==> src/rtl/execute_branch_xlen_if.sv <==
// rtl/execute_branch_xlen_if.sv - decode/operand request and result bundle for execute_branch_xlen
//
// Parameter: XLEN - datapath width (32 or 64).
// master: decode/register-read side drives decode_*, read_*, result_ready; observes results.
// slave : branch unit; observes requests, drives processing, valid, pc_out, jump_pc,
//         rd_val_out, rd_write, exception_num_out, exception_valid_out.
interface execute_branch_xlen_if #(
    parameter int XLEN = 32
);
    logic [6:0]      decode_opcode;
    logic [2:0]      decode_funct3;
    logic [XLEN-1:0] decode_imm;
    logic [XLEN-1:0] decode_pc;
    logic [XLEN-1:0] read_rs1_val;
    logic [XLEN-1:0] read_rs2_val;
    logic            read_valid;
    logic            result_ready;

    logic            processing;
    logic            valid;
    logic [XLEN-1:0] pc_out;
    logic            jump_pc;
    logic [XLEN-1:0] rd_val_out;
    logic            rd_write;
    logic [5:0]      exception_num_out;
    logic            exception_valid_out;

    modport master (
        output decode_opcode, decode_funct3, decode_imm, decode_pc,
               read_rs1_val, read_rs2_val, read_valid, result_ready,
        input  processing, valid, pc_out, jump_pc, rd_val_out, rd_write,
               exception_num_out, exception_valid_out
    );

    modport slave (
        input  decode_opcode, decode_funct3, decode_imm, decode_pc,
               read_rs1_val, read_rs2_val, read_valid, result_ready,
        output processing, valid, pc_out, jump_pc, rd_val_out, rd_write,
               exception_num_out, exception_valid_out
    );
endinterface

==> src/rtl/execute_branch_xlen.sv <==
// rtl/execute_branch_xlen.sv - XLEN branch/JAL/JALR execution unit with IDLE/EXEC/DONE pipeline
//
// Ports:
//   i_clk   - clock, rising edge
//   i_reset - asynchronous active-low reset
//   i_flush - synchronous flush, returns to IDLE and clears all outputs
//   bus     - execute_branch_xlen_if.slave (decode/operand request, result handshake)
// Optional feature macro: BRANCH_COMPRESSED_EN (2-byte target alignment instead of 4-byte).
module execute_branch_xlen #(
    parameter int         XLEN           = 32,
    parameter logic [5:0] EXC_MISALIGNED = 6'd0,
    parameter logic [5:0] EXC_ILLEGAL    = 6'd2
) (
    input logic                  i_clk,
    input logic                  i_reset,
    input logic                  i_flush,
    execute_branch_xlen_if.slave bus
);
    localparam logic [6:0] OP_BRANCH = 7'b1100011;
    localparam logic [6:0] OP_JAL    = 7'b1101111;
    localparam logic [6:0] OP_JALR   = 7'b1100111;

    typedef enum logic [1:0] {
        S_IDLE = 2'd0,
        S_EXEC = 2'd1,
        S_DONE = 2'd2
    } state_t;

    state_t          r_state;
    logic [6:0]      r_opcode;
    logic [2:0]      r_funct3;
    logic [XLEN-1:0] r_imm;
    logic [XLEN-1:0] r_pc;
    logic [XLEN-1:0] r_rs1;
    logic [XLEN-1:0] r_rs2;

    logic            r_processing;
    logic            r_valid;
    logic [XLEN-1:0] r_pc_out;
    logic            r_jump_pc;
    logic [XLEN-1:0] r_rd_val;
    logic            r_rd_write;
    logic [5:0]      r_exc_num;
    logic            r_exc_valid;

    logic            w_accept_op;
    logic            w_is_branch;
    logic            w_is_jal;
    logic            w_is_jalr;
    logic            w_cond;
    logic            w_illegal;
    logic            w_taken;
    logic            w_misaligned;
    logic [XLEN-1:0] w_sum_pc;
    logic [XLEN-1:0] w_sum_rs1;
    logic [XLEN-1:0] w_target;
    logic [XLEN-1:0] w_link;

    assign w_accept_op = (bus.decode_opcode == OP_BRANCH) ||
                         (bus.decode_opcode == OP_JAL)    ||
                         (bus.decode_opcode == OP_JALR);

    // Everything below works only on the captured copies so that decode/read
    // inputs may change freely once the request has been accepted.
    always_comb begin
        w_is_branch = (r_opcode == OP_BRANCH);
        w_is_jal    = (r_opcode == OP_JAL);
        w_is_jalr   = (r_opcode == OP_JALR);

        w_cond = 1'b0;
        case (r_funct3)
            3'b000:  w_cond = (r_rs1 == r_rs2);
            3'b001:  w_cond = (r_rs1 != r_rs2);
            3'b100:  w_cond = ($signed(r_rs1) <  $signed(r_rs2));
            3'b101:  w_cond = ($signed(r_rs1) >= $signed(r_rs2));
            3'b110:  w_cond = (r_rs1 <  r_rs2);
            3'b111:  w_cond = (r_rs1 >= r_rs2);
            default: w_cond = 1'b0;
        endcase

        w_illegal = w_is_branch && (r_funct3[2:1] == 2'b01);
        w_taken   = w_is_jal || w_is_jalr || (w_is_branch && w_cond && !w_illegal);

        w_sum_pc  = r_pc + r_imm;
        w_sum_rs1 = r_rs1 + r_imm;
        // JALR drops bit 0 of the computed address before the alignment check.
        w_target  = w_is_jalr ? (w_sum_rs1 & ~{{(XLEN-1){1'b0}}, 1'b1}) : w_sum_pc;
        w_link    = r_pc + XLEN'(4);

`ifdef BRANCH_COMPRESSED_EN
        w_misaligned = w_target[0];
`else
        w_misaligned = (w_target[1:0] != 2'b00);
`endif
    end

    always_ff @(posedge i_clk or negedge i_reset) begin
        if (!i_reset) begin
            r_state      <= S_IDLE;
            r_opcode     <= '0;
            r_funct3     <= '0;
            r_imm        <= '0;
            r_pc         <= '0;
            r_rs1        <= '0;
            r_rs2        <= '0;
            r_processing <= 1'b0;
            r_valid      <= 1'b0;
            r_pc_out     <= '0;
            r_jump_pc    <= 1'b0;
            r_rd_val     <= '0;
            r_rd_write   <= 1'b0;
            r_exc_num    <= '0;
            r_exc_valid  <= 1'b0;
        end else if (i_flush) begin
            // Flush wins over both a new accept and a result handshake.
            r_state      <= S_IDLE;
            r_processing <= 1'b0;
            r_valid      <= 1'b0;
            r_pc_out     <= '0;
            r_jump_pc    <= 1'b0;
            r_rd_val     <= '0;
            r_rd_write   <= 1'b0;
            r_exc_num    <= '0;
            r_exc_valid  <= 1'b0;
        end else begin
            case (r_state)
                S_IDLE: begin
                    if (bus.read_valid && w_accept_op) begin
                        r_opcode     <= bus.decode_opcode;
                        r_funct3     <= bus.decode_funct3;
                        r_imm        <= bus.decode_imm;
                        r_pc         <= bus.decode_pc;
                        r_rs1        <= bus.read_rs1_val;
                        r_rs2        <= bus.read_rs2_val;
                        r_processing <= 1'b1;
                        r_state      <= S_EXEC;
                    end
                end
                S_EXEC: begin
                    r_valid  <= 1'b1;
                    r_rd_val <= w_link;
                    if (w_illegal) begin
                        r_pc_out    <= w_link;
                        r_jump_pc   <= 1'b0;
                        r_rd_write  <= 1'b0;
                        r_exc_num   <= EXC_ILLEGAL;
                        r_exc_valid <= 1'b1;
                    end else if (w_taken && w_misaligned) begin
                        r_pc_out    <= w_target;
                        r_jump_pc   <= 1'b0;
                        r_rd_write  <= 1'b0;
                        r_exc_num   <= EXC_MISALIGNED;
                        r_exc_valid <= 1'b1;
                    end else if (w_taken) begin
                        r_pc_out    <= w_target;
                        r_jump_pc   <= 1'b1;
                        r_rd_write  <= w_is_jal || w_is_jalr;
                        r_exc_num   <= '0;
                        r_exc_valid <= 1'b0;
                    end else begin
                        r_pc_out    <= w_link;
                        r_jump_pc   <= 1'b0;
                        r_rd_write  <= 1'b0;
                        r_exc_num   <= '0;
                        r_exc_valid <= 1'b0;
                    end
                    r_state <= S_DONE;
                end
                S_DONE: begin
                    // Outputs are cleared on hand-off so nothing stale is visible while idle.
                    if (bus.result_ready) begin
                        r_processing <= 1'b0;
                        r_valid      <= 1'b0;
                        r_pc_out     <= '0;
                        r_jump_pc    <= 1'b0;
                        r_rd_val     <= '0;
                        r_rd_write   <= 1'b0;
                        r_exc_num    <= '0;
                        r_exc_valid  <= 1'b0;
                        r_state      <= S_IDLE;
                    end
                end
                default: r_state <= S_IDLE;
            endcase
        end
    end

    assign bus.processing          = r_processing;
    assign bus.valid               = r_valid;
    assign bus.pc_out              = r_pc_out;
    assign bus.jump_pc             = r_jump_pc;
    assign bus.rd_val_out          = r_rd_val;
    assign bus.rd_write            = r_rd_write;
    assign bus.exception_num_out   = r_exc_num;
    assign bus.exception_valid_out = r_exc_valid;
endmodule

==> src/flat_wrapper.sv <==
// flat-port wrapper written by rule: the top's interface ports become plain ports
module execute_branch_xlen_flat 
#(
    parameter int         XLEN           = 32,
    parameter logic [5:0] EXC_MISALIGNED = 6'd0,
    parameter logic [5:0] EXC_ILLEGAL    = 6'd2
)
  (i_clk, i_reset, i_flush, bus_decode_opcode, bus_decode_funct3, bus_decode_imm, bus_decode_pc, bus_read_rs1_val, bus_read_rs2_val, bus_read_valid, bus_result_ready, bus_processing, bus_valid, bus_pc_out, bus_jump_pc, bus_rd_val_out, bus_rd_write, bus_exception_num_out, bus_exception_valid_out);
  execute_branch_xlen_if #(.XLEN(XLEN)) bus_i ();
  input logic i_clk;
  input logic i_reset;
  input logic i_flush;
  input wire logic [$bits(bus_i.decode_opcode)-1:0] bus_decode_opcode;
  input wire logic [$bits(bus_i.decode_funct3)-1:0] bus_decode_funct3;
  input wire logic [$bits(bus_i.decode_imm)-1:0] bus_decode_imm;
  input wire logic [$bits(bus_i.decode_pc)-1:0] bus_decode_pc;
  input wire logic [$bits(bus_i.read_rs1_val)-1:0] bus_read_rs1_val;
  input wire logic [$bits(bus_i.read_rs2_val)-1:0] bus_read_rs2_val;
  input wire logic [$bits(bus_i.read_valid)-1:0] bus_read_valid;
  input wire logic [$bits(bus_i.result_ready)-1:0] bus_result_ready;
  output wire logic [$bits(bus_i.processing)-1:0] bus_processing;
  output wire logic [$bits(bus_i.valid)-1:0] bus_valid;
  output wire logic [$bits(bus_i.pc_out)-1:0] bus_pc_out;
  output wire logic [$bits(bus_i.jump_pc)-1:0] bus_jump_pc;
  output wire logic [$bits(bus_i.rd_val_out)-1:0] bus_rd_val_out;
  output wire logic [$bits(bus_i.rd_write)-1:0] bus_rd_write;
  output wire logic [$bits(bus_i.exception_num_out)-1:0] bus_exception_num_out;
  output wire logic [$bits(bus_i.exception_valid_out)-1:0] bus_exception_valid_out;
  assign bus_i.decode_opcode = bus_decode_opcode;
  assign bus_i.decode_funct3 = bus_decode_funct3;
  assign bus_i.decode_imm = bus_decode_imm;
  assign bus_i.decode_pc = bus_decode_pc;
  assign bus_i.read_rs1_val = bus_read_rs1_val;
  assign bus_i.read_rs2_val = bus_read_rs2_val;
  assign bus_i.read_valid = bus_read_valid;
  assign bus_i.result_ready = bus_result_ready;
  assign bus_processing = bus_i.processing;
  assign bus_valid = bus_i.valid;
  assign bus_pc_out = bus_i.pc_out;
  assign bus_jump_pc = bus_i.jump_pc;
  assign bus_rd_val_out = bus_i.rd_val_out;
  assign bus_rd_write = bus_i.rd_write;
  assign bus_exception_num_out = bus_i.exception_num_out;
  assign bus_exception_valid_out = bus_i.exception_valid_out;
  execute_branch_xlen #(.XLEN(XLEN), .EXC_MISALIGNED(EXC_MISALIGNED), .EXC_ILLEGAL(EXC_ILLEGAL)) u_core (.i_clk(i_clk), .i_reset(i_reset), .i_flush(i_flush), .bus(bus_i));
endmodule
==> config.mk <==
export PLATFORM = asap7
export DESIGN_NAME = execute_branch_xlen_flat
export DESIGN_NICKNAME = d
export VERILOG_FILES = /design/src/rtl/execute_branch_xlen_if.sv /design/src/rtl/execute_branch_xlen.sv /design/src/flat_wrapper.sv
export SDC_FILE = /design/constraint.sdc
export NUM_CORES = 1
export LEC_CHECK = 0
export BUFFER_PORTS_ARGS = -buffer_cell BUFx2_ASAP7_75t_R
export CAP_MARGIN = 20
export CORE_MARGIN = 2.5
export CORE_UTILIZATION = 56
export CORNER = TC
export DETAILED_ROUTE_END_ITERATION = 16
export PLACE_DENSITY = 0.79
export SETUP_SLACK_MARGIN = 2.0
export SLEW_MARGIN = 10
export SYNTH_ARGS = -nofsm -noshare
export SYNTH_HDL_FRONTEND = slang
export SYNTH_SLANG_ARGS = --single-unit
export TNS_END_PERCENT = 1
==> constraint.sdc <==
# times in ps, capacitances in fF
create_clock -name i_clk -period 950 [get_ports i_clk]
set_input_delay 190 -clock i_clk [delete_from_list [all_inputs] [get_ports i_clk]]
set_output_delay 190 -clock i_clk [all_outputs]
set_load 1 [all_outputs]
==> results of run 1 <==
## registers in the layout (all words and copies together), names as in the netlist
name,count
u_core.r_imm,32
u_core.bus.processing,1
u_core.bus.exception_valid_out,1
u_core.bus.rd_write,1
u_core.bus.pc_out,32
u_core.r_funct3,3
u_core.bus.valid,1
u_core.bus.exception_num_out,1
u_core.bus.rd_val_out,32
u_core.r_opcode,7
u_core.r_rs1,32
u_core.bus.jump_pc,1
u_core.r_pc,32
u_core.r_rs2,32
u_core.r_state,2
## cell families after synthesis
logic type      after synthesis  share of synthesized area (%)
flops                       210                           35.3
compound gates              457                           22.2
other cells                   2                         0.0388
fa+ha+maj                    66                           3.91
xor+xnor                    166                           11.8
buf+inv                     282                           7.16
simple gates                490                           19.5
## stage by stage
step / instances / area (um2) / power (W)
after floorplan: 1886 / 235 / 0.000682
after global placement: 2124 / 246 / 0.000722
after detailed placement: 2124 / 246 / 0.000729
after CTS: 2167 / 253 / 0.000946
after global routing: 2170 / 254 / 0.000979
final: 2170 / 254 / 0.000948
## final timing paths
kind / slack (ps) / from / to
setup / recovery: 300 / u_core.r_pc[2]$_DFFE_PN0P_ / u_core.bus.pc_out[31]$_DFFE_PN0P_
hold / removal: 55 / u_core.r_opcode[0]$_DFFE_PN0P_ / u_core.r_opcode[0]$_DFFE_PN0P_
setup reg to reg: 300 / u_core.r_pc[2]$_DFFE_PN0P_ / u_core.bus.pc_out[31]$_DFFE_PN0P_
hold reg to reg: 55 / u_core.r_opcode[0]$_DFFE_PN0P_ / u_core.r_opcode[0]$_DFFE_PN0P_
max in group asynchronous: 658 / i_reset / u_core.r_rs2[25]$_DFFE_PN0P_
min in group asynchronous: 83 / i_reset / u_core.bus.rd_val_out[4]$_DFFE_PN0P_
## where the power goes
group	total (W)	leakage (nW)	internal [W]	switching [W]
Combinational	0.000445	159	0.000258	0.000186
Sequential	0.000285	34.5	0.000221	0.0000633
Clock	0.000219	8.63	0.000126	0.0000928
Total	0.000948	202	0.000606	0.000343
## per-layer routing
| metal | vias to the layer above | share of wire [%] |
|---|---|---|
| M7 | - | 0 |
| M6 | 2 | 0 |
| M5 | 4 | 4.6 |
| M4 | 175 | 16 |
| M3 | 1303 | 43 |
| M2 | 9011 | 36 |
| M1 | 6106 | - |
## final cells by class
| class | count | area (um2) | area share (%) |
|---|---|---|---|
| multi-input combinational | 1179 | 130 | 51.0 |
| sequential | 210 | 79.6 | 31.3 |
| tap | 146 | 4.26 | 1.68 |
| clock buffer | 41 | 6.37 | 2.51 |
| clock inverter | 2 | 0.146 | 0.0574 |
| tie | 215 | 9.40 | 3.70 |
| timing repair buffer | 225 | 17.9 | 7.06 |
| inverter | 152 | 6.69 | 2.63 |
## critical path, stage by stage, from the launching register on
cell and delay (ps):
DFFASRHQNx1 103, OR5x1 76, OR4x1 62, OR5x1 66
OR5x1 64, OR4x1 55, OR3x1 48, OR4x1 50
OR2x2 28, XOR2x2 36, OAI21x1 11, OAI22x1 21
## layout by cell type (no fill, tap or decap), drive strengths merged, types with 5 or more instances in the layout
master / netlist / final
AOI21: 15 / 15
AND2: 137 / 137
TIEHI: 1 / 210
INV: 152 / 154
OR5: 9 / 9
OR3: 44 / 44
BUF: 130 / 266
XNOR2: 101 / 101
OA222: 5 / 5
NAND2: 85 / 85
OR4: 12 / 12
OA21: 63 / 63
DFFASRHQN: 210 / 210
OA22: 13 / 13
AND4: 14 / 14
TIELO: 1 / 5
OAI22: 16 / 16
MAJ: 64 / 64
OAI21: 31 / 31
XOR2: 65 / 65
AO32: 34 / 34
AO21: 195 / 195
AO22: 16 / 16
AO221: 7 / 7
OA31: 6 / 6
NOR2: 86 / 86
OR2: 70 / 70
AOI22: 9 / 9
OA211: 33 / 33
AND3: 23 / 23
==> flow_summary.toml, run 1 <==
[route]
wl_m2_um = 1920
drc = 0
vias_per_cell = 7.65
num_vias = 16601
detail-route-antenna-nets = 0
dr.first_iter.drc_count = 420
dr_wl_m3_um = 2310
wl_per_cell_um = 2.46
wl_um = 5340
first_pass_iters = 4
m4WireLength_um = 861

[pwr]
peakVddDrop_mv = 1.17
power_leakage_nw = 202
power_density_nw_per_um2 = 3730

[yosys]
synth_most_common_cell = "DFFASRHQNx1"
synthArstFlopShare_pct = 100
synth_ff_type = "DFFASRHQNx1"
yosys.area.top_type_share_pct = 35.3
ys_seq_elements = 210
syn_area_um2 = 225
synth.distinct_cells = 43
synth_warnings = 1
ys_seq_area_share_pct = 35.3
synth_top_cells_by_area = "DFFASRHQNx1 (35%), AO21x1 (7.6%), XNOR2x2 (7.2%), AND2x2 (5.3%), XOR2x2 (4.6%)"
syn_inst = 1673
avgSynthCellArea_um2 = 0.135
synth_commonest_cells = "DFFASRHQNx1 (210), AO21x1 (195), INVx1 (152), AND2x2 (137), BUFx2 (129)"
synth_top_area_cell = "DFFASRHQNx1"

[die]
die_h_um = 25.1
coreArea_um2 = 394
die_area_um2 = 628
ios = 218
rows = 73
initial_core_util_pct = 57.3
die_w_um = 25.1

[clock_tree]
ctsRootBufferMaster = "BUFx4"
postCtsHoldBufs = 0
postCtsResizedCells = 0
clock_sink_count = 210
clkSlewWorstSetupHoldPaths_ps = 16
cts_setup_buffers = 0
cts_made_buffers = 26
htree_levels = 1
cts_buffer_depth = 3
clk_latency_ps = 101
cts_tree = "built"

[cells_and_area]
fillers = 2113
area_delta_synth_final_pct = 12.7
drive_gt1_share_pct = 41.4
nNetsFinal = 2154
fin_util_pct = 64.5
diodes = 0

[sta]
slew_headroom_pct = 1.29
maxSlewViolCount = 0
fmax_ghz = 1.54
tightestPinTransition_ps = 316
skew_ps = 8.36
fin_crit_sh_pct = 68.4
tns_ps = 0
finalWorstSetupSlack_ps = 300
hold_viol = 0
setup_violations = 0
period_needed_ps = 650
grt_setup_unrepaired = "no"
whs_ps = 55.1

[setup_path]
worstPathRequired_ps = 1025
critical_path.startpoint_type = "flip-flop"
arrival_ps = 724
cp_max_fo = 13
reg2reg_depth = 11
endpoint_kind = "flip-flop"
crit_type = "reg2reg"

[placement]
pre_cts_ws_ps = 312
dp_hpwl_um = 4160
portBuffers = 212
place_congestion = 0.597

[global_routing]
grt_pass1_wl_um = 7930
grt_util_m4_pct = 4.20
grt.total_usage_pct = 9.78
grt_overflow_total = 0
grt_pass1_vias = 14560
grt_busiest_layer = "M2"
grt_max_degree = 130
grtUsagem3_pct = 17.6
grt_util_m2_pct = 23.6

[run]
cap_violations = 0

[run_status]
status = "complete, no violations"

[worst_hold_path]
min_path_type = "reg2reg"
hold_path_depth = 1
Note: power is estimated with default switching activity, not from simulation.
==> run 2, diff against run 1 <==
- CORE_UTILIZATION: 56 -> 54
- clock period: 950 -> 590 ps (I/O delays scaled with it)
==> run 2 against run 1 <==
  * Critical endpoint unchanged
  * Clock skew decreased by 1.5 ps
  * Non-clock buffer count increased by 23
  * Fmax increased by 13%
  * Die area increased by 3.0%
==> flow_summary.toml, run 2 (synthesis results as in run 1) <==
[run_status]
status = "complete, no violations"

[setup_path]
arrival_ps = 651
endpoint_kind = "flip-flop"
cpMaxStageDelayCell = "OR5x1"
crit_buf_inv = 0
critPathMaxStageDelay_ps = 66
cp_max_fo = 6
cp_top_family = "simple AND/OR/NAND/NOR gates"
critical_path.startpoint_type = "flip-flop"
crit_type = "reg2reg"
worstPathRequired_ps = 664
worstPathCellList = "OR5x1 -> OR4x1 -> OR5x1 -> OR5x1 -> OR4x1 -> OR3x1 -> OR4x1 -> OR2x2 -> XOR2x2 -> OAI21x1 -> OAI22x1"

[die]
die_area_um2 = 647
rows = 74
ios = 218
die_h_um = 25.4
coreArea_um2 = 407
die_w_um = 25.4
initial_core_util_pct = 55.4

[cells_and_area]
area_delta_synth_final_pct = 13.6
nNetsFinal = 2177
diodes = 0
mostFrequentLayoutCells = "BUFx2 (218), DFFASRHQNx1 (210), TIEHIx1 (210)"
fillers = 2154
stdcell_count = 2199
drive_gt1_share_pct = 42.2
fin_area_um2 = 256
layout_commonest_cell = "BUFx2"

[route]
dr.first_iter.drc_count = 522
wl_per_cell_um = 2.43
wl_um = 5350
detail-route-antenna-nets = 0
drc = 0
num_vias = 16651
first_pass_iters = 4
vias_per_cell = 7.57

[sta]
skew_ps = 6.89
period_needed_ps = 577
fmax_ghz = 1.73
tightestPinTransition_ps = 230
slew_headroom_pct = 28.0
fin_crit_sh_pct = 97.8
tns_ps = 0
hold_viol = 0
grt_setup_unrepaired = "no"
setup_violations = 0
maxSlewViolCount = 0

[global_routing]
grtUsagem3_pct = 17.1
grt_util_m2_pct = 22.8
grt_overflow_total = 0
grt_pass1_wl_um = 8000
grt_max_degree = 112
grt_util_m4_pct = 3.82
grt_busiest_layer = "M2"
grt_pass1_vias = 14657
grt.total_usage_pct = 9.55

[pwr]
p_total_w = 0.00157
p_switching_w = 0.000559
swShare_pct = 35.5
power_frac_clock_pct = 24.7
power_density_nw_per_um2 = 6140
pwr-share-seq_pct = 28.0
power_leakage_nw = 204
peakVddDrop_mv = 2.01
pwr-share-comb_pct = 47.3
intPower_w = 0.00101

[clock_tree]
clock_sink_count = 210
clk_latency_ps = 102
postCtsResizedCells = 0
cts_buffer_depth = 3
htree_levels = 1
ctsRootBufferMaster = "BUFx4"
cts_setup_buffers = 0
postCtsHoldBufs = 0
cts_tree = "built"
cts_made_buffers = 26
clkSlewWorstSetupHoldPaths_ps = 15

[worst_hold_path]
min_path_type = "in2async"

[run]
cap_violations = 0

[placement]
place_inst = 2151
place_congestion = 0.595
portBuffers = 212
dp_hpwl_um = 4260
placed_area_um2 = 248
-- run 2: through the flow --
| stage | hold slack, ps | worst slack (ps) | utilization, % |
|---|---|---|---|
| final | 12.2 | 12.8 | 63.0 |
| after global routing | 14.1 | 2.65 | 63.0 |
| after CTS | 27.7 | 11.9 | 62.9 |
| after detailed placement | 55.5 | 24.6 | 61.1 |
| after global placement | 54.6 | 28.5 | 61.1 |
| after floorplan | 52.5 | 7.79 | - |
-- run 2: cell type report --
cell class                 count  area (um2)  area share [%]
multi-input combinational   1179         130            50.6
inverter                     152        6.69            2.61
sequential                   210        79.6            31.1
tie                          215        9.40            3.67
tap                          148        4.32            1.68
timing repair buffer         248        19.2            7.49
clock buffer                  46        7.29            2.84
clock inverter                 1       0.102          0.0398
-- run 2: final timing paths --
check / to / slack, ps / cells after the start / from
hold / removal: u_core.r_rs2[25]$_DFFE_PN0P_ / 12 / 1 / i_reset
setup reg to reg: u_core.bus.pc_out[31]$_DFFE_PN0P_ / 13 / 11 / u_core.r_pc[6]$_DFFE_PN0P_
max in group asynchronous: u_core.bus.rd_val_out[27]$_DFFE_PN0P_ / 403 / 3 / i_reset
setup / recovery: u_core.bus.pc_out[31]$_DFFE_PN0P_ / 13 / 11 / u_core.r_pc[6]$_DFFE_PN0P_
min in group i_clk: u_core.bus.processing$_DFFE_PN0P_ / 35 / 2 / i_flush
hold reg to reg: u_core.r_opcode[6]$_DFFE_PN0P_ / 56 / 1 / u_core.r_opcode[6]$_DFFE_PN0P_
-- run 2: metal layers --
layer  part of all wire, %  wire length, um
M6                       0                0
M7                       0                0
M2                      37             1990
M5                     5.6              298
M4                      15              779
M3                      43             2280
-- run 2: worst register-to-register path: stages (launching register included) --
cell	delay (ps)
DFFASRHQNx1	61
OR5x1	54
OR4x1	57
OR5x1	67
OR5x1	64
OR4x1	56
OR3x1	48
OR4x1	51
OR2x2	29
XOR2x2	35
OAI21x1	11
OAI22x1	18
-- run 2: power groups by stage --
| stage | registers, W | clock network (W) | logic, W |
|---|---|---|---|
| finish | 0.000440 | 0.000389 | 0.000744 |
| detailed placement | 0.000447 | 0 | 0.000737 |
| floorplan | 0.000393 | 0 | 0.000705 |
| global route | 0.000445 | 0.000408 | 0.000772 |
| global placement | 0.000445 | 0 | 0.000728 |
| CTS | 0.000439 | 0.000392 | 0.000739 |
==> run 3, diff against run 2 <==
- CORE_UTILIZATION: 54 -> 56
- clock period: 590 -> 640 ps (I/O delays scaled with it)
==> run 3 against run 2 <==
  * Cell area is 0.75% lower
  * First-iteration DRC count shrank 10%
  * Final cell count fell by 0.64%
  * Fmax fell by 6.2%
  * Die area fell by 2.9%
  * Via count is 1.2% lower
  * Total power shrank 10%
  * Sequential power fell by 7.0%
  * Largest cell class unchanged
==> flow_summary.toml, run 3 (synthesis results as in run 1) <==
[die]
ios = 218
rows = 73
coreArea_um2 = 394
die_w_um = 25.1
initial_core_util_pct = 57.3
die_h_um = 25.1
die_area_um2 = 628

[route]
vias_per_cell = 7.53
dr.first_iter.drc_count = 469
wl_um = 5290
dr_wl_m3_um = 2320
m4WireLength_um = 764
drc = 0
num_vias = 16453
wl_m2_um = 1960
detail-route-antenna-nets = 0
first_pass_iters = 4
wl_per_cell_um = 2.42

[sta]
tightestPinTransition_ps = 305
fmax_ghz = 1.62
tns_ps = 0
period_needed_ps = 616
slew_headroom_pct = 4.65
whs_ps = 29.9
setup_violations = 0
skew_ps = 8.29
fin_crit_sh_pct = 96.2
hold_viol = 0
grt_setup_unrepaired = "no"
maxSlewViolCount = 0

[placement]
place_congestion = 0.599
dp_hpwl_um = 4200
portBuffers = 212

[cells_and_area]
area_delta_synth_final_pct = 12.8
fin_util_pct = 64.6
multi_input_area_um2 = 130
layout_commonest_cell = "BUFx2"
diodes = 0
regArea_um2 = 79.6
mostFrequentLayoutCells = "BUFx2 (217), DFFASRHQNx1 (210), TIEHIx1 (210)"
nNetsFinal = 2168
drive_gt1_share_pct = 41.8
fillers = 2168

[setup_path]
arrival_ps = 689
critical_path.startpoint_type = "flip-flop"
crit_type = "reg2reg"
worstPathRequired_ps = 714
r2r-end = "u_core.bus.pc_out[31]$_DFFE_PN0P_"
reg2reg_depth = 11
rrSetupSlack_ps = 24
critical_path.reg2reg.startpoint = "u_core.r_pc[6]$_DFFE_PN0P_"
cp_max_fo = 6
endpoint_kind = "flip-flop"

[pwr]
power_density_nw_per_um2 = 5570
peakVddDrop_mv = 1.89
p_total_w = 0.00142
power_leakage_nw = 201

[global_routing]
grt.total_usage_pct = 9.78
grt_overflow_total = 0
grt_pass1_wl_um = 7950
grt_pass1_vias = 14657
grt_max_degree = 109

[clock_tree]
htree_levels = 1
cts_setup_buffers = 0
clock_sink_count = 210
ctsRootBufferMaster = "BUFx4"
cts_tree = "built"
cts_made_buffers = 26
cts_buffer_depth = 3
postCtsResizedCells = 0
clkSlewWorstSetupHoldPaths_ps = 16
postCtsHoldBufs = 0
clk_latency_ps = 101

[run_status]
status = "complete, no violations"

[run]
cap_violations = 0

[worst_hold_path]
min_path_type = "in2async"
-- run 3: changes by cell type in the layout (fill, tap and decap cells not counted), sizes merged --
cell  before  now
BUF      294  279
INV      153  156
-- run 3: layout make-up --
type / count / share of cell area (%)
clock buffer: 40 / 2.47
clock inverter: 4 / 0.126
inverter: 152 / 2.63
multi-input combinational: 1179 / 51.0
sequential: 210 / 31.3
tap: 146 / 1.67
tie: 215 / 3.70
timing repair buffer: 239 / 7.13
-- run 3: where the power goes --
part	internal (W)	switching (W)	leakage (nW)
Clock	0.000188	0.000142	8.80
Sequential	0.000328	0.0000807	34.5
Combinational	0.000388	0.000290	158
Total	0.000904	0.000513	201
-- run 3: routing by layer --
layer  global-route usage [%]  share of wire (%)
M4                       3.54                 14
M3                       17.9                 44
M6                          0                  0
M5                       2.78                4.6
M2                       23.9                 37
M7                          0                  0
-- run 3: worst max-delay path by stage --
stage | from | end | slack [ps] | cells past startpoint
after CTS | u_core.r_pc[6]$_DFFE_PN0P_ | u_core.bus.pc_out[31]$_DFFE_PN0P_ | 28 | 11
after floorplan | u_core.r_pc[4]$_DFFE_PN0P_ | u_core.bus.pc_out[31]$_DFFE_PN0P_ | 58 | 12
after global routing | u_core.r_pc[6]$_DFFE_PN0P_ | u_core.bus.pc_out[31]$_DFFE_PN0P_ | 12 | 11
final | u_core.r_pc[6]$_DFFE_PN0P_ | u_core.bus.pc_out[31]$_DFFE_PN0P_ | 24 | 11
after global placement | u_core.r_pc[6]$_DFFE_PN0P_ | u_core.bus.pc_out[31]$_DFFE_PN0P_ | 41 | 11
after detailed placement | u_core.r_pc[6]$_DFFE_PN0P_ | u_core.bus.pc_out[31]$_DFFE_PN0P_ | 34 | 11
-- run 3: through the flow --
step                      cell area, um2  instances  setup WS, ps
after global routing                 254       2185          11.9
after floorplan                      235       1886          57.8
after CTS                            254       2185          27.9
final                                254       2185          24.4
after detailed placement             248       2141          33.9
after global placement               248       2141          41.4
-- run 3: critical path: stages, from the launching register on --
cell and delay, ps:
DFFASRHQNx1 80, OR5x1 70, OR4x1 61, OR5x1 66, OR5x1 64, OR4x1 54, OR3x1 48, OR4x1 50
OR2x2 28, XOR2x2 35, OAI21x1 11, OAI22x1 19
